$ cat config.mk
export PLATFORM = asap7
export DESIGN_NAME = lstm_cell_seq_flat
export DESIGN_NICKNAME = d
export VERILOG_FILES = /design/src/rtl/lstm_pkg.sv /design/src/rtl/lstm_cell_seq_if.sv /design/src/rtl/lstm_act_pwl.sv /design/src/rtl/lstm_cell_seq.sv /design/src/flat_wrapper.sv
export SDC_FILE = /design/constraint.sdc
export NUM_CORES = 2
export LEC_CHECK = 0
export ABC_CLOCK_PERIOD_IN_PS = 1300
export BUFFER_PORTS_ARGS = -buffer_cell BUFx3_ASAP7_75t_R
export CELL_PAD_IN_SITES_DETAIL_PLACEMENT = 2
export CELL_PAD_IN_SITES_GLOBAL_PLACEMENT = 2
export CORE_ASPECT_RATIO = 0.9
export CORE_MARGIN = 1
export CORE_UTILIZATION = 38
export CORNER = TC
export DETAILED_ROUTE_END_ITERATION = 10
export PLACE_DENSITY = 0.76
export SLEW_MARGIN = 20
export SYNTH_ARGS = -nofsm -noshare
export SYNTH_HDL_FRONTEND = slang
export SYNTH_SLANG_ARGS = --single-unit
export TNS_END_PERCENT = 50
$ cat constraint.sdc
# times in ps, capacitances in fF
create_clock -name clk -period 1300 [get_ports clk]
set_clock_uncertainty 15 [all_clocks]
set_input_delay 195 -clock clk [delete_from_list [all_inputs] [get_ports clk]]
set_output_delay 195 -clock clk [all_outputs]
set_load 2 [all_outputs]
$ cat src/rtl/lstm_pkg.sv
// Shared types and constants for the multi-unit LSTM cell sequencer.
// Holds the FSM state enum, the gate-index and activation-mode enums, and the DW saturation helper.
package lstm_pkg;

    localparam int DW_DEF = 16;
    localparam int FW_DEF = 12;
    localparam int ONE_Q  = 1 << FW_DEF;
    localparam int HALF_Q = ONE_Q / 2;

    typedef enum logic [2:0] {
        IDLE,
        G_F,
        G_I,
        G_G,
        G_O,
        C_UPD,
        H_UPD,
        H_OUT
    } lstm_st_t;

    typedef enum logic [1:0] {
        GATE_F,
        GATE_I,
        GATE_G,
        GATE_O
    } gate_t;

    typedef enum logic {
        ACT_SIG,
        ACT_TANH
    } act_mode_t;

    // Clamp a wide signed value into the signed range of a dw-bit word.
    function automatic logic signed [63:0] sat_dw(input logic signed [63:0] v, input int unsigned dw);
        logic signed [63:0] max_v;
        logic signed [63:0] min_v;
        max_v = (64'sd1 <<< (dw - 1)) - 64'sd1;
        min_v = -max_v - 64'sd1;
        if (v > max_v) begin
            return max_v;
        end
        if (v < min_v) begin
            return min_v;
        end
        return v;
    endfunction

endpackage

$ cat src/rtl/lstm_cell_seq_if.sv
// Pre-activation input stream and hidden-output stream of the LSTM cell sequencer.
// The master side is the MAC array / consumer environment; the slave side is the sequencer.
interface lstm_cell_seq_if
    import lstm_pkg::*;
#(
    parameter int DW = DW_DEF,
    parameter int IW = 2
);

    logic                 pre_valid;
    logic                 pre_ready;
    logic signed [DW-1:0] pre_data;
    logic                 h_valid;
    logic                 h_ready;
    logic signed [DW-1:0] h_data;
    logic [IW-1:0]        h_idx;

    modport master (
        output pre_valid, pre_data, h_ready,
        input  pre_ready, h_valid, h_data, h_idx
    );

    modport slave (
        input  pre_valid, pre_data, h_ready,
        output pre_ready, h_valid, h_data, h_idx
    );

endinterface

$ cat src/rtl/lstm_act_pwl.sv
// Piecewise-linear activations: hard sigmoid clamp((x>>>2)+0.5, 0, 1) or hard tanh clamp(x, -1, 1).
// Purely combinational; the internal word is two bits wider so the offset add cannot wrap.
module lstm_act_pwl
    import lstm_pkg::*;
#(
    parameter int DW = DW_DEF,
    parameter int FW = FW_DEF
) (
    input  act_mode_t            mode,
    input  logic signed [DW-1:0] x,
    output logic signed [DW-1:0] y
);

    localparam logic signed [DW+1:0] ONE_W  = (DW+2)'(1 << FW);
    localparam logic signed [DW+1:0] HALF_W = (DW+2)'(1 << (FW - 1));

    logic signed [DW+1:0] xe;
    logic signed [DW+1:0] t;
    logic signed [DW+1:0] lo;
    logic signed [DW+1:0] r;

    always_comb begin
        xe = (DW+2)'(x);
        t  = xe;
        lo = -ONE_W;
        if (mode == ACT_SIG) begin
            t  = (xe >>> 2) + HALF_W;
            lo = '0;
        end
        if (t < lo) begin
            r = lo;
        end else if (t > ONE_W) begin
            r = ONE_W;
        end else begin
            r = t;
        end
        y = DW'(r);
    end

endmodule

$ cat src/rtl/lstm_cell_seq.sv
// Multi-unit LSTM cell sequencer: captures F/I/G/O per unit, updates the internal c file, emits h per unit.
// Optional macro CELL_CLIP_EN adds a symmetric cell-state clamp and a sticky clip_flag output.
module lstm_cell_seq
    import lstm_pkg::*;
#(
    parameter int DW    = DW_DEF,
    parameter int FW    = FW_DEF,
    parameter int N_HID = 4
`ifdef CELL_CLIP_EN
    ,
    parameter int CELL_CLIP = 3 * (1 << FW)
`endif
) (
    input  logic              clk,
    input  logic              rst,
    input  logic              start,
    input  logic              clr_state,
    lstm_cell_seq_if.slave    io,
    output logic              busy,
    output logic              done
`ifdef CELL_CLIP_EN
    ,
    output logic              clip_flag
`endif
);

    localparam int IW = (N_HID > 1) ? $clog2(N_HID) : 1;

    lstm_st_t state_q;
    lstm_st_t state_d;
    gate_t    cur_gate;

    logic [IW-1:0]        u_q;
    logic signed [DW-1:0] f_q;
    logic signed [DW-1:0] i_q;
    logic signed [DW-1:0] g_q;
    logic signed [DW-1:0] o_q;
    logic signed [DW-1:0] c_mem [N_HID];

    logic                 pre_ready_c;
    logic                 pre_hs;
    logic                 last_unit;
    act_mode_t            gate_mode;
    logic signed [DW-1:0] gate_act;
    logic signed [DW-1:0] c_cur;
    logic signed [DW-1:0] c_tanh;

    logic signed [2*DW-1:0] fc_prod;
    logic signed [2*DW-1:0] ig_prod;
    logic signed [2*DW-1:0] oh_prod;
    logic signed [63:0]     c_sum;
    logic signed [63:0]     c_sat;
    logic signed [63:0]     c_lim;
    logic signed [63:0]     h_sat;
    logic signed [DW-1:0]   c_new;
    logic signed [DW-1:0]   h_new;
    logic                   clip_hit;

    assign io.pre_ready = pre_ready_c;
    assign pre_hs       = io.pre_valid & pre_ready_c;
    assign last_unit    = (u_q == IW'(N_HID - 1));
    assign c_cur        = c_mem[u_q];

    always_ff @(posedge clk) begin
        if (rst) begin
            state_q <= IDLE;
        end else begin
            state_q <= state_d;
        end
    end

    always_comb begin
        state_d     = state_q;
        pre_ready_c = 1'b0;
        busy        = (state_q != IDLE);
        cur_gate    = GATE_F;
        gate_mode   = ACT_SIG;
        unique case (state_q)
            IDLE: begin
                if (start) state_d = G_F;
            end
            G_F: begin
                pre_ready_c = 1'b1;
                if (pre_hs) state_d = G_I;
            end
            G_I: begin
                pre_ready_c = 1'b1;
                cur_gate    = GATE_I;
                if (pre_hs) state_d = G_G;
            end
            G_G: begin
                pre_ready_c = 1'b1;
                cur_gate    = GATE_G;
                gate_mode   = ACT_TANH;
                if (pre_hs) state_d = G_O;
            end
            G_O: begin
                pre_ready_c = 1'b1;
                cur_gate    = GATE_O;
                if (pre_hs) state_d = C_UPD;
            end
            C_UPD: state_d = H_UPD;
            H_UPD: state_d = H_OUT;
            H_OUT: begin
                if (io.h_ready) state_d = last_unit ? IDLE : G_F;
            end
            default: state_d = IDLE;
        endcase
    end

    lstm_act_pwl #(.DW(DW), .FW(FW)) u_gate_act (
        .mode (gate_mode),
        .x    (io.pre_data),
        .y    (gate_act)
    );

    lstm_act_pwl #(.DW(DW), .FW(FW)) u_cell_act (
        .mode (ACT_TANH),
        .x    (c_cur),
        .y    (c_tanh)
    );

    // Full-width products, floor shift back to Q(FW), then saturate (and optionally clip) to DW.
    always_comb begin
        fc_prod  = f_q * c_cur;
        ig_prod  = i_q * g_q;
        c_sum    = 64'(fc_prod >>> FW) + 64'(ig_prod >>> FW);
        c_sat    = sat_dw(c_sum, DW);
        c_lim    = c_sat;
        clip_hit = 1'b0;
`ifdef CELL_CLIP_EN
        if (c_sat > 64'(CELL_CLIP)) begin
            c_lim    = 64'(CELL_CLIP);
            clip_hit = 1'b1;
        end else if (c_sat < -64'(CELL_CLIP)) begin
            c_lim    = -64'(CELL_CLIP);
            clip_hit = 1'b1;
        end
`endif
        c_new   = DW'(c_lim);
        oh_prod = o_q * c_tanh;
        h_sat   = sat_dw(64'(oh_prod >>> FW), DW);
        h_new   = DW'(h_sat);
    end

    always_ff @(posedge clk) begin
        if (rst) begin
            u_q        <= '0;
            f_q        <= '0;
            i_q        <= '0;
            g_q        <= '0;
            o_q        <= '0;
            io.h_valid <= 1'b0;
            io.h_data  <= '0;
            io.h_idx   <= '0;
            done       <= 1'b0;
            for (int k = 0; k < N_HID; k++) c_mem[k] <= '0;
        end else begin
            done <= 1'b0;
            unique case (state_q)
                IDLE: begin
                    if (clr_state) begin
                        for (int k = 0; k < N_HID; k++) c_mem[k] <= '0;
                    end
                    if (start) u_q <= '0;
                end
                G_F, G_I, G_G, G_O: begin
                    if (pre_hs) begin
                        unique case (cur_gate)
                            GATE_F: f_q <= gate_act;
                            GATE_I: i_q <= gate_act;
                            GATE_G: g_q <= gate_act;
                            GATE_O: o_q <= gate_act;
                            default: ;
                        endcase
                    end
                end
                C_UPD: c_mem[u_q] <= c_new;
                H_UPD: begin
                    io.h_data  <= h_new;
                    io.h_idx   <= u_q;
                    io.h_valid <= 1'b1;
                end
                H_OUT: begin
                    if (io.h_ready) begin
                        io.h_valid <= 1'b0;
                        if (last_unit) begin
                            done <= 1'b1;
                            u_q  <= '0;
                        end else begin
                            u_q <= u_q + 1'b1;
                        end
                    end
                end
                default: ;
            endcase
        end
    end

`ifdef CELL_CLIP_EN
    // Sticky until an explicit clear; only an update that actually clamps sets it.
    always_ff @(posedge clk) begin
        if (rst) begin
            clip_flag <= 1'b0;
        end else if (state_q == IDLE && clr_state) begin
            clip_flag <= 1'b0;
        end else if (state_q == C_UPD && clip_hit) begin
            clip_flag <= 1'b1;
        end
    end
`else
    logic unused_clip;
    assign unused_clip = clip_hit;
`endif

endmodule

$ cat src/flat_wrapper.sv
// flat-port wrapper written by rule: the top's interface ports become plain ports
module lstm_cell_seq_flat import lstm_pkg::*;
#(
    parameter int DW    = DW_DEF,
    parameter int FW    = FW_DEF,
    parameter int N_HID = 4

)
  (clk, rst, start, clr_state, busy, done, io_pre_valid, io_pre_data, io_h_ready, io_pre_ready, io_h_valid, io_h_data, io_h_idx);
  lstm_cell_seq_if #(.DW(DW), .IW(2)) io_i ();
  input  logic clk;
  input  logic rst;
  input  logic start;
  input  logic clr_state;
  output logic busy;
  output logic done;
  input wire logic [$bits(io_i.pre_valid)-1:0] io_pre_valid;
  input wire logic [$bits(io_i.pre_data)-1:0] io_pre_data;
  input wire logic [$bits(io_i.h_ready)-1:0] io_h_ready;
  output wire logic [$bits(io_i.pre_ready)-1:0] io_pre_ready;
  output wire logic [$bits(io_i.h_valid)-1:0] io_h_valid;
  output wire logic [$bits(io_i.h_data)-1:0] io_h_data;
  output wire logic [$bits(io_i.h_idx)-1:0] io_h_idx;
  assign io_i.pre_valid = io_pre_valid;
  assign io_i.pre_data = io_pre_data;
  assign io_i.h_ready = io_h_ready;
  assign io_pre_ready = io_i.pre_ready;
  assign io_h_valid = io_i.h_valid;
  assign io_h_data = io_i.h_data;
  assign io_h_idx = io_i.h_idx;
  lstm_cell_seq #(.DW(DW), .FW(FW), .N_HID(N_HID)) u_core (.clk(clk), .rst(rst), .start(start), .clr_state(clr_state), .io(io_i), .busy(busy), .done(done));
endmodule
$ cat asap7_excerpts/config.mk
# Some lines of asap7/config.mk
# The design's config.mk overrides what is set with ?=.
export DONT_USE_CELLS          = *x1p*_ASAP7* *xp*_ASAP7*
export DONT_USE_CELLS          += SDF* ICG*
export IO_PLACER_H             ?= M4
export IO_PLACER_V             ?= M5
export PLACE_DENSITY ?= 0.60
export MIN_ROUTING_LAYER       ?= M2
export MIN_CLK_ROUTING_LAYER   ?= M4
export MAX_ROUTING_LAYER       ?= M7
$ cat asap7_excerpts/tech.lef
# Some lines of asap7/lef/asap7_tech_1x_201209.lef
LAYER M2
  TYPE ROUTING ;
  DIRECTION HORIZONTAL ;
  WIDTH 0.018 ;
  PITCH 0.045 0.036 ;
END M2
LAYER M3
  TYPE ROUTING ;
  DIRECTION VERTICAL ;
  PITCH 0.036 ;
  WIDTH 0.018 ;
END M3
LAYER M4
  TYPE ROUTING ;
  DIRECTION HORIZONTAL ;
  PITCH 0.048 ;
  WIDTH 0.024 ;
END M4
LAYER M5
  TYPE ROUTING ;
  DIRECTION VERTICAL ;
  PITCH 0.048 ;
  WIDTH 0.024 ;
END M5
LAYER M6
  TYPE ROUTING ;
  DIRECTION HORIZONTAL ;
  PITCH 0.064 ;
  WIDTH 0.032 ;
END M6
LAYER M7
  TYPE ROUTING ;
  DIRECTION VERTICAL ;
  PITCH 0.064 ;
  WIDTH 0.032 ;
  TYPE ROUTING ;
  DIRECTION VERTICAL ;
END M7
# Some lines of asap7/lef/asap7sc7p5t_28_R_1x_220121a.lef
SITE asap7sc7p5t
  CLASS CORE ;
  SIZE 0.054 BY 0.270 ;
END asap7sc7p5t
$ cat asap7_excerpts/setRC.tcl
# Some lines of asap7/setRC.tcl
# Resistance in kohm and capacitance in fF, per um of wire. Final timing uses extracted values instead.
set_layer_rc -layer M2 -resistance 4.62311E-02 -capacitance 1.84542E-01
set_layer_rc -layer M3 -resistance 3.63251E-02 -capacitance 1.53955E-01
set_layer_rc -layer M4 -resistance 2.03083E-02 -capacitance 1.89434E-01
set_layer_rc -layer M5 -resistance 1.93005E-02 -capacitance 1.71593E-01
set_layer_rc -layer M6 -resistance 1.18619E-02 -capacitance 1.76146E-01
set_layer_rc -layer M7 -resistance 1.25311E-02 -capacitance 1.47030E-01
set_wire_rc -signal -resistance 3.23151E-02 -capacitance 1.73323E-01
set_wire_rc -clock -resistance 5.13971E-02 -capacitance 1.44549E-01
$ cat asap7_excerpts/cells.lib
/* Parts of the Liberty data used for synthesis and timing (excerpt, values as in the source). It
   holds, for a selection of cell families, the type with the most total area after synthesis. It
   also covers part of the worst setup path after layout. Some of that path's arcs have their delay
   table, in full. Of an arc's conditions, only those that set its delay on the path are kept.
   Further tables are examples, with their first few index points only. All files have the units and
   conditions of the first. Everything else is left out. */
/* asap7/lib/NLDM/asap7sc7p5t_INVBUF_RVT_TT_nldm_220122.lib.gz */
library (asap7sc7p5t_INVBUF_RVT_TT_nldm_211120) {
  delay_model : table_lookup;
  capacitive_load_unit (1,ff);
  leakage_power_unit : "1pW";
  time_unit : "1ps";
  voltage_unit : "1V";
  nom_temperature : 25;
  nom_voltage : 0.7;
  operating_conditions (PVT_0P7V_25C) {
    process : 1;
    temperature : 25;
    voltage : 0.7;
  }
  cell (INVx1_ASAP7_75t_R) {
    area : 0.04374;
    leakage_power () {
      value : 51.1588;
    }
    pin (Y) {
      direction : output;
      function : "!A";
      max_capacitance : 46.08;
    }
    pin (A) {
      direction : input;
      capacitance : 0.619928;
    }
  }
}
/* asap7/lib/NLDM/asap7sc7p5t_SEQ_RVT_TT_nldm_220123.lib */
library (asap7sc7p5t_SEQ_RVT_TT_nldm_220123) {
  cell (DFFHQNx1_ASAP7_75t_R) {
    area : 0.2916;
    leakage_power () {
      value : 229.737;
    }
    pin (QN) {
      direction : output;
      function : "IQN";
      max_capacitance : 46.08;
    }
    pin (CLK) {
      direction : input;
      capacitance : 0.474736;
    }
    pin (D) {
      direction : input;
      capacitance : 0.558822;
    }
    ff (IQN,IQNN) {
      clocked_on : "CLK";
      next_state : "!D";
    }
  }
}
/* asap7/lib/NLDM/asap7sc7p5t_SIMPLE_RVT_TT_nldm_211120.lib.gz */
library (asap7sc7p5t_SIMPLE_RVT_TT_nldm_211120) {
  lu_table_template (delay_template_7x7_x1) {
    variable_1 : input_net_transition;
    variable_2 : total_output_net_capacitance;
  }
  power_lut_template (power_template_7x7_x1) {
    variable_1 : input_transition_time;
    variable_2 : total_output_net_capacitance;
  }
  cell (FAx1_ASAP7_75t_R) {
    area : 0.20412;
    leakage_power () {
      value : 212.189;
    }
    pin (CON) {
      direction : output;
      function : "(!A * !B) + (!A * !CI) + (!B * !CI)";
      max_capacitance : 46.08;
      timing () {
        related_pin : "CI";
        timing_sense : negative_unate;
        timing_type : combinational;
        when : "(!A * B)";
        cell_rise (delay_template_7x7_x1) {
          index_1 ("5, 10, 20, 40, 80, 160, 320");
          index_2 ("0.72, 1.44, 2.88, 5.76, 11.52, 23.04, 46.08");
          values ( \
            "18.5292, 24.3588, 35.7799, 58.4032, 103.493, 193.529, 373.62", \
            "20.0723, 25.8776, 37.3081, 60.1437, 105.255, 195.299, 375.353", \
            "23.0903, 28.9828, 40.3977, 63.193, 108.287, 198.24, 378.392", \
            "29.4827, 35.5839, 47.0042, 69.6555, 114.823, 204.723, 384.704", \
            "38.4409, 46.6601, 60.2238, 83.0802, 127.573, 217.715, 398.184", \
            "50.8361, 61.5532, 79.7082, 108.747, 155.583, 244.996, 424.536", \
            "67.4513, 81.5754, 105.874, 144.815, 205.82, 300.854, 479.231" \
          );
        }
      }
      internal_power () {
        related_pin : "CI";
        when : "(!A * B)";
        rise_power (power_template_7x7_x1) {
          index_1 ("5, 10");
          index_2 ("0.72, 1.44, 2.88");
          values ( \
            "0.210659, 0.211477, 0.212252", \
            "0.209169, 0.209889, 0.210842" \
          );
        }
      }
    }
    pin (SN) {
      direction : output;
      function : "(A * B * !CI) + (A * !B * CI) + (!A * B * CI) + (!A * !B * !CI)";
      max_capacitance : 46.08;
    }
    pin (A) {
      direction : input;
      capacitance : 1.82696;
    }
    pin (B) {
      direction : input;
      capacitance : 1.99671;
    }
    pin (CI) {
      direction : input;
      capacitance : 1.49446;
    }
  }
  cell (NOR2x1_ASAP7_75t_R) {
    area : 0.08748;
    leakage_power () {
      value : 82.0628;
    }
    pin (Y) {
      direction : output;
      function : "(!A * !B)";
      max_capacitance : 46.08;
    }
    pin (A) {
      direction : input;
      capacitance : 1.00136;
    }
    pin (B) {
      direction : input;
      capacitance : 1.01718;
    }
  }
  cell (OR4x2_ASAP7_75t_R) {
    area : 0.11664;
    pin (Y) {
      direction : output;
      function : "(A) + (B) + (C) + (D)";
      max_capacitance : 92.16;
      timing () {
        related_pin : "B";
        timing_sense : positive_unate;
        timing_type : combinational;
        cell_fall (delay_template_7x7_x1) {
          index_1 ("5, 10, 20, 40, 80, 160, 320");
          index_2 ("1.44, 2.88, 5.76, 11.52, 23.04, 46.08, 92.16");
          values ( \
            "43.1085, 47.8234, 55.2315, 67.2003, 87.857, 126.236, 201.376", \
            "44.1778, 48.8869, 56.2745, 68.2831, 88.9584, 127.305, 202.46", \
            "46.3221, 51.0314, 58.4394, 70.4482, 91.1228, 129.491, 204.631", \
            "51.0508, 55.7372, 63.1759, 75.1788, 95.8553, 134.223, 209.364", \
            "59.5007, 64.3237, 71.7995, 83.9042, 104.627, 142.949, 218.109", \
            "72.8647, 77.8764, 85.657, 97.9835, 119.124, 157.907, 233.111", \
            "93.4562, 98.8641, 107.138, 119.927, 141.388, 180.28, 255.974" \
          );
        }
      }
    }
    pin (A) {
      direction : input;
      capacitance : 0.594252;
    }
    pin (B) {
      direction : input;
      capacitance : 0.551577;
    }
    pin (C) {
      direction : input;
      capacitance : 0.548324;
    }
    pin (D) {
      direction : input;
      capacitance : 0.565738;
    }
  }
  cell (XNOR2x2_ASAP7_75t_R) {
    area : 0.16038;
    leakage_power () {
      value : 236.537;
    }
    pin (Y) {
      direction : output;
      function : "(A * B) + (!A * !B)";
      max_capacitance : 92.16;
    }
    pin (A) {
      direction : input;
      capacitance : 0.972655;
    }
    pin (B) {
      direction : input;
      capacitance : 0.940348;
    }
  }
}
Word-level counts from Yosys, hierarchy flattened

Memories as Yosys holds them, arrays and structs flattened. A register that Yosys moved wholly into a read port is not among the register bits.
Index checks and enable logic that the tools add are counted.

Flip-flop bits (word level): 89
Memory bits (writable): 64
Input port bits: 22
Output and inout bits: 22
Word-level logic and storage cells: 120
Memories: 1

Memories:

| name         | words | width | rd ports | clocked after Yosys merged registers in | wr ports | RTL line            | source |
|---|---|---|---|---|---|---|---|
| u_core.c_mem | 4     | 16    | 1        | 1                                       | 4        | lstm_cell_seq.sv:38 | `logic signed [DW-1:0] c_mem [N_HID];` |

Add/subtract/negate cells: 3
Multiply operators: 3
$lt $le $gt $ge: 8
Eq/ne operators: 17
Muxes and demuxes: 56
Bitwise logic cells: 7
Reductions and logical operators: 15

Operators with widths:

| operator               | count |
|---|---|
| $mux 16                | 17 |
| $mul 16x16->32         | 3 |
| $mux 18                | 2 |
| $pmux 3 s8             | 1 |
| $add 20x20->21         | 1 |
| $gt 21x16->1 const B   | 1 |
| $lt 21x16->1 const B   | 1 |
| $mux 1                 | 21 |
| $gt 20x16->1 const B   | 1 |
| $lt 20x16->1 const B   | 1 |
| $gt 18x14->1 const B   | 1 |
| $lt 18x18->1           | 1 |
| $mux 3                 | 6 |
| $gt 16x14->1 const B   | 1 |
| $lt 16x13->1 const B   | 1 |
| $reduce_or 16->1       | 1 |
| $add 14x13->15 const B | 1 |
| $reduce_and 3->1       | 5 |
| $eq 3x3->1 const B     | 4 |
| $mux 2                 | 6 |
| $ne 2x1->1 const B     | 4 |
| $eq 2x2->1 const B     | 3 |
| $eq 3x2->1 const B     | 2 |
| $pmux 2 s3             | 1 |
| other kinds (17)       | 23 |

Logic depth before layout (Yosys ltp)

Word-level depth: 9
Mapped depth: 45
Mapped depth without buffers: 38

Hierarchy

Synthesis repeated with hierarchy kept, for this count alone.

Cell total of the unflattened synthesis: 5042
Area, all modules: 549.710 um^2

By module, submodules not included:

| module        | instances | cells an instance | area each (um^2) | seq. area each (um^2) |
|---|---|---|---|---|
| lstm_cell_seq | 1         | 4912              | 536.354          | 45.198 |
| lstm_act_pwl  | 2         | 65                | 6.678            | 0.000 |

Worst setup path before layout

Ideal clock, no wire load.

Path type: flip-flop to flip-flop
From: register (tool-made name)
To: memory u_core.c_mem[0][5] (netlist name)
Library setup time: 20.4 ps
Data arrival time: 1398.1 ps
Data required time: 1264.6 ps
Setup slack: -133.5 ps
Cell stages (with the launch flop): 41
Buffers on the path: 5
Period minus slack after synthesis: 1433.5 ps
Cell sequence: DFFHQNx1 > BUFx12f > BUFx12f > NAND2x1 > OA211x2 > NOR2x1 > BUFx2 > NOR2x1 > FAx1 > XOR2x2 > XNOR2x2 > OR4x1 > INVx1 > FAx1 > NOR3x2 > FAx1 > AND2x2 > OR3x1 > [... 5 more ...] > AO21x1 > AOI21x1 > FAx1 > INVx1 > OR4x1 > OA31x2 > MAJx2 > AO22x1 > AO32x1 > AOI21x1 > OAI21x1 > AND2x2 > OA22x2 > BUFx2 > AO31x2 > AND2x4 > BUFx3 > AO221x1

RTL lines:

| item             | RTL line |
|---|---|
| end: declaration | lstm_cell_seq.sv:38 |

The excerpt's cells in the synthesized netlist

Cells by type:

| cell                          | count | total area (um^2) |
|---|---|---|
| FAx1                          | 645   | 131.657 |
| INVx1                         | 1176  | 51.438 |
| NOR2x1                        | 517   | 45.227 |
| DFFHQNx1                      | 147   | 42.865 |
| XNOR2x2                       | 242   | 38.812 |
| types not in the excerpt (46) | 1933  | 206.963 |
| all cells                     | 4660  | 516.963 |

Slew, load and delay along the final worst setup path

Loads are pin plus wire capacitance. Wire resistance can move a delay away from a plain table lookup.

Path type: flip-flop to flip-flop
Clock arrival at the launching flip-flop: 86.5 ps

Arcs:

| cell              | pins      | transitions  | input wire delay (ps) | slew at the input (ps) | fanout | output load (fF) | cell delay (ps) |
|---|---|---|---|---|---|---|---|
| DFFHQNx2          | CLK to QN | rise to fall | 0.0                   | 13.5                   | 5      | 4.91             | 72.3 |
| BUFx6f            | A to Y    | fall to fall | 0.4                   | 39.4                   | 6      | 8.53             | 30.9 |
| NAND2x1           | B to Y    | fall to rise | 0.8                   | 16.3                   | 1      | 0.51             | 11.1 |
| OA211x2           | C to Y    | rise to rise | 0.0                   | 17.2                   | 2      | 2.63             | 33.0 |
| NOR2x2            | A to Y    | rise to fall | 0.2                   | 19.6                   | 2      | 2.69             | 15.8 |
| BUFx6f            | A to Y    | fall to fall | 0.3                   | 16.4                   | 3      | 4.68             | 21.0 |
| BUFx12f           | A to Y    | fall to fall | 1.0                   | 11.2                   | 3      | 2.53             | 17.2 |
| OR2x2             | B to Y    | fall to fall | 0.4                   | 6.5                    | 1      | 1.98             | 24.4 |
| FAx1              | A to SN   | fall to fall | 0.2                   | 14.7                   | 1      | 1.79             | 60.5 |
| FAx1              | CI to CON | fall to rise | 0.2                   | 57.2                   | 2      | 2.95             | 53.2 |
| FAx1              | CON to SN | rise to fall | 0.0                   | 75.3                   | 1      | 0.89             | 24.7 |
| BUFx3             | A to Y    | fall to fall | 0.1                   | 36.5                   | 2      | 3.02             | 29.6 |
| [... 17 more ...] | n/a       | n/a          | n/a                   | n/a                    | n/a    | n/a              | n/a |
| OR4x1             | A to Y    | fall to fall | 0.1                   | 14.6                   | 1      | 0.99             | 35.1 |
| OA31x2            | B1 to Y   | fall to fall | 0.2                   | 15.9                   | 1      | 1.05             | 29.2 |
| MAJx2             | C to Y    | fall to fall | 0.1                   | 11.8                   | 2      | 2.07             | 30.7 |
| AO22x2            | B1 to Y   | fall to fall | 0.4                   | 14.8                   | 2      | 1.50             | 29.2 |
| AO32x2            | A1 to Y   | fall to fall | 0.2                   | 11.8                   | 3      | 4.34             | 42.2 |
| AO21x1            | A1 to Y   | fall to fall | 1.7                   | 26.8                   | 3      | 2.46             | 33.0 |
| AND3x1            | A to Y    | fall to fall | 0.3                   | 22.0                   | 2      | 1.44             | 22.0 |
| BUFx3             | A to Y    | fall to fall | 0.1                   | 13.2                   | 1      | 0.83             | 18.6 |
| OR3x1             | A to Y    | fall to fall | 0.2                   | 6.8                    | 1      | 0.95             | 27.2 |
| OR4x2             | B to Y    | fall to fall | 0.1                   | 13.5                   | 8      | 8.62             | 62.1 |
| AND3x4            | B to Y    | fall to fall | 0.9                   | 45.3                   | 8      | 7.42             | 44.5 |
| AO221x1           | C to Y    | fall to fall | 0.5                   | 20.9                   | 1      | 0.66             | 32.9 |

Data arrival time: 1383.5 ps
Data required time: 1358.7 ps
Setup slack: -24.8 ps

==> reports/results.md <==
- total inserted antenna cells: 0
- ratio of total power to cell area: 968.1 nW/um2
- Die X-Extent: 40.88 um
- fraction of synthesized cell area taken by the top area cell type: 25.47%
- root cell of the clock tree: BUFx8_ASAP7_75t_R
- TritonRoute pass-1 iters: 7
- total count of hold-check failures in the final report: 0
- post-synthesis share of cell area spent on full adders, half adders and majority gates: 28.56%
- final standard cell utilization of the core: 41.13%
- slack of the critical path: -24.81 ps
- routed wire length: 14.65 mm
- startpoint of the lowest-slack hold path: u_core.io.h_data[9]
- Max-Cap Viols: 0
- worst setup path end: u_core.c_mem[0][14]
- Period minus WS final: 1325 ps
- worst hold path type: flip-flop to flip-flop
- synthesized area divided by synthesized cell count: 0.1109 um2
- worst hold slack after final layout: 47.35 ps
- number of buffers created by CTS: 17
- share of synthesized cell area in and, or, nand and nor gates: 24.21%
- Seq/Total Area, Yosys: 8.292%
- Area Overhead vs Synth: 7.601%
- dominant cell by count in the synthesized netlist: INVx1_ASAP7_75t_R
- synthesized-area fraction occupied by xor and xnor cells: 12.83%
- run status: finished with violations
- top post-synthesis cells by count: INVx1_ASAP7_75t_R, FAx1_ASAP7_75t_R, NOR2x1_ASAP7_75t_R, XNOR2x2_ASAP7_75t_R, BUFx2_ASAP7_75t_R
- clk sinks: 147
- count of antenna-violating nets left after detailed routing: 0
- design area: 556.3 um2
- slack of the worst reg-to-reg path: -25 ps
- largest net degree at the start of global routing: 62
- worst reg-to-reg path cell count: 39
- cell accounting for the most synthesized area: FAx1_ASAP7_75t_R
- via count: 38,360
- Post-Synthesis Cells: 4,660
- number of design-rule violations left by the first detailed-router iteration: 883
- fraction of synthesis flops using an asynchronous set or reset pin: 0%
- most area-consuming cells after synthesis: FAx1_ASAP7_75t_R, INVx1_ASAP7_75t_R, NOR2x1_ASAP7_75t_R, DFFHQNx1_ASAP7_75t_R, XNOR2x2_ASAP7_75t_R
- pins over their slew limit: 0
- stage delay of the slowest cell on the critical path: 78 ps
- CP Capture Type: flip-flop
- main combinational cell family by area after synthesis: adder cells
- total M4 wirelength after detailed routing: 1.181 mm
- slew at the pin closest to its max-slew limit: 240.8 ps
- Nets: 5,520
- detailed placement HPWL: 12.21 mm
- Core ar.: 1352 um2
- DR WL M3: 7.656 mm
- number of rows created at floorplan: 129
- highest achievable clock rate: 754.8 MHz
- Final Non-Filler Cells: 5,189
- pre-CTS worst setup slack: -30.51 ps
- capture instance of the worst register-to-register path: u_core.c_mem[0][14]
- cell area after placement: 539.3 um2
- H-Tree Depth: 4
- total congestion overflow after global routing: 0
- number of DRC violations after detailed routing: 0
- synthesized-area fraction occupied by ao, oa, aoi and oai cells: 12.52%
- Max transition margin: 24.74%
- warning count from the yosys run: 1
- DRT M2 WL: 5.601 mm
- cell repeated most along the worst path: FAx1_ASAP7_75t_R
- setup repair after global routing missed its margin: true
- # setup viols final: 75
- data arrival time of the critical path: 1384 ps
- hold buffer count at cts: 0
- post-synthesis register bit count: 147
- initial cell density of the core: 38.23%
- number of vias per cell: 7.393
- fraction of final layout cells with drive strength greater than 1: 32.18%
- kind of start point of the critical path: flip-flop
- cell with the largest stage delay on the worst path: FAx1_ASAP7_75t_R
- Mapped Nets: 5,327
- violated checks: negative setup slack
- total leakage power: 638.6 nW
- clk buf depth: 2
- worst IR drop on VDD: 0.001146 V
- number of distinct library cell variants in the gate-level netlist after synthesis: 51
- CTS tree: built
- # IOs: 44
- vias in the first global route: 37,880
- average detailed-routed wire length per instance: 2.823 um
- worst path required time: 1359 ps
- global router's overall resource usage: 11.79%
- placed insts: 5,083
- Final GP Congestion: 0.5981
- kind of critical path: flip-flop to flip-flop
- final cycle utilization of the critical path: 101.9%
- Crit Path Max Fanout: 8
- global-route wire length before repair: 22.15 mm
- count of buffers from port buffering: 43
- DIE AREA: 1512 um2
- clock latency at the later pin of the worst-skew pair: 91 ps
- post-CTS clock slew at the launch and capture registers of the worst setup and hold paths: 15 ps
- die boundary height: 36.99 um
- predominant post-synthesis flop cell: DFFHQNx1_ASAP7_75t_R
- post-synthesis instance area: 517.0 um2
[power breakdown]
part | switching, mW | leakage [nW] | total (mW) | internal, mW
logic | 0.115 | 595 | 0.180 | 0.0649
clock network | 0.0711 | 11.7 | 0.184 | 0.113
registers | 0.0235 | 32.3 | 0.174 | 0.151
[cell usage in the layout (no fill, tap or decap), types with 24 or more instances in the layout]
master                   n
INVx1_ASAP7_75t_R     1174
AO221x1_ASAP7_75t_R     58
XNOR2x2_ASAP7_75t_R    242
BUFx6f_ASAP7_75t_R      35
OA211x2_ASAP7_75t_R    114
FAx1_ASAP7_75t_R       645
OAI21x1_ASAP7_75t_R     24
XOR2x2_ASAP7_75t_R     165
NOR2x1_ASAP7_75t_R     507
AO21x1_ASAP7_75t_R     124
MAJx2_ASAP7_75t_R      122
AND3x1_ASAP7_75t_R     160
BUFx3_ASAP7_75t_R      362
OA21x2_ASAP7_75t_R      85
DFFHQNx1_ASAP7_75t_R   146
AND4x1_ASAP7_75t_R      33
OR2x2_ASAP7_75t_R      136
OR4x1_ASAP7_75t_R       37
OR3x1_ASAP7_75t_R      120
NAND2x1_ASAP7_75t_R    170
AND2x2_ASAP7_75t_R     167
[routing by layer]
metal	vias up	global-route usage (%)	share of wire, %
M4	117	2.268	8.1
M2	23250	27.79	38
M6	0	0	0.020
M1	13170	-	-
M7	-	0	0
M3	1820	25.50	52
M5	4	1.344	1.4
[how the worst min path moves through the flow]
stage                      endpoint  slack [ps]  cells after the start
6_report        u_core.io.h_data[9]          47                      1
5_1_grt        u_core.io.h_data[13]          49                      1
4_1_cts         u_core.io.h_data[9]          47                      1
3_5_place_dp    u_core.io.h_data[5]          46                      1
3_3_place_gp    u_core.io.h_data[5]          46                      1
2_1_floorplan   u_core.io.h_data[0]          44                      1
[worst max-delay path: cells and delay by family, from the launching register on]
kind                     cells  cell delay, ps
adder cells (fa/ha/maj)      7             340
buffers and inverters        8             170
flip-flops                   1              72
AND/OR/NAND/NOR             16             472
AO/OA/AOI/OAI                8             233
[registers in the layout, indices dropped and copies added (netlist names), named ones only]
signal             count
u_core.o_q            14
u_core.state_q         3
u_core.io.h_idx        2
u_core.u_q             2
u_core.io.h_valid      1
u_core.done            1
u_core.io.h_data      16
u_core.f_q            14
u_core.i_q            14
u_core.c_mem          64
u_core.g_q            14
[cells by family (layout without fill, tap and decap cells)]
group	count (synthesis)	count (layout)
fa+ha+maj	767	767
simple gates	1389	1396
xor+xnor	413	413
buf+inv	1419	1616
flops	147	147
compound gates	525	527
[layout make-up]
| class | count | area [um2] |
|---|---|---|
| Clock buffer | 23 | 6.648 |
| Clock inverter | 9 | 1.385 |
| Fill cell | 8786 | 796.1 |
| Inverter | 1178 | 51.63 |
| Multi-Input combinational cell | 3103 | 406.3 |
| Sequential cell | 147 | 42.88 |
| Tap cell | 323 | 9.419 |
| Timing Repair Buffer | 406 | 38.01 |
[stage by stage]
step                TNS [ps]  total power [mW]
finish                 -1176            0.5385
global route           -3915            0.5519
CTS                   -425.5            0.5377
detailed placement     -1964            0.3552
global placement       -1475            0.3535
floorplan              -4176            0.3138
[repair_timing]
item	4_1_cts	5_1_grt
setup buffers	31	30
hold endpoints to repair	0	0
pin swaps	75	40
cloned	9	2
setup endpoints to repair	75	80
resized for setup	26	19
Power figures use the tool's default switching activity.
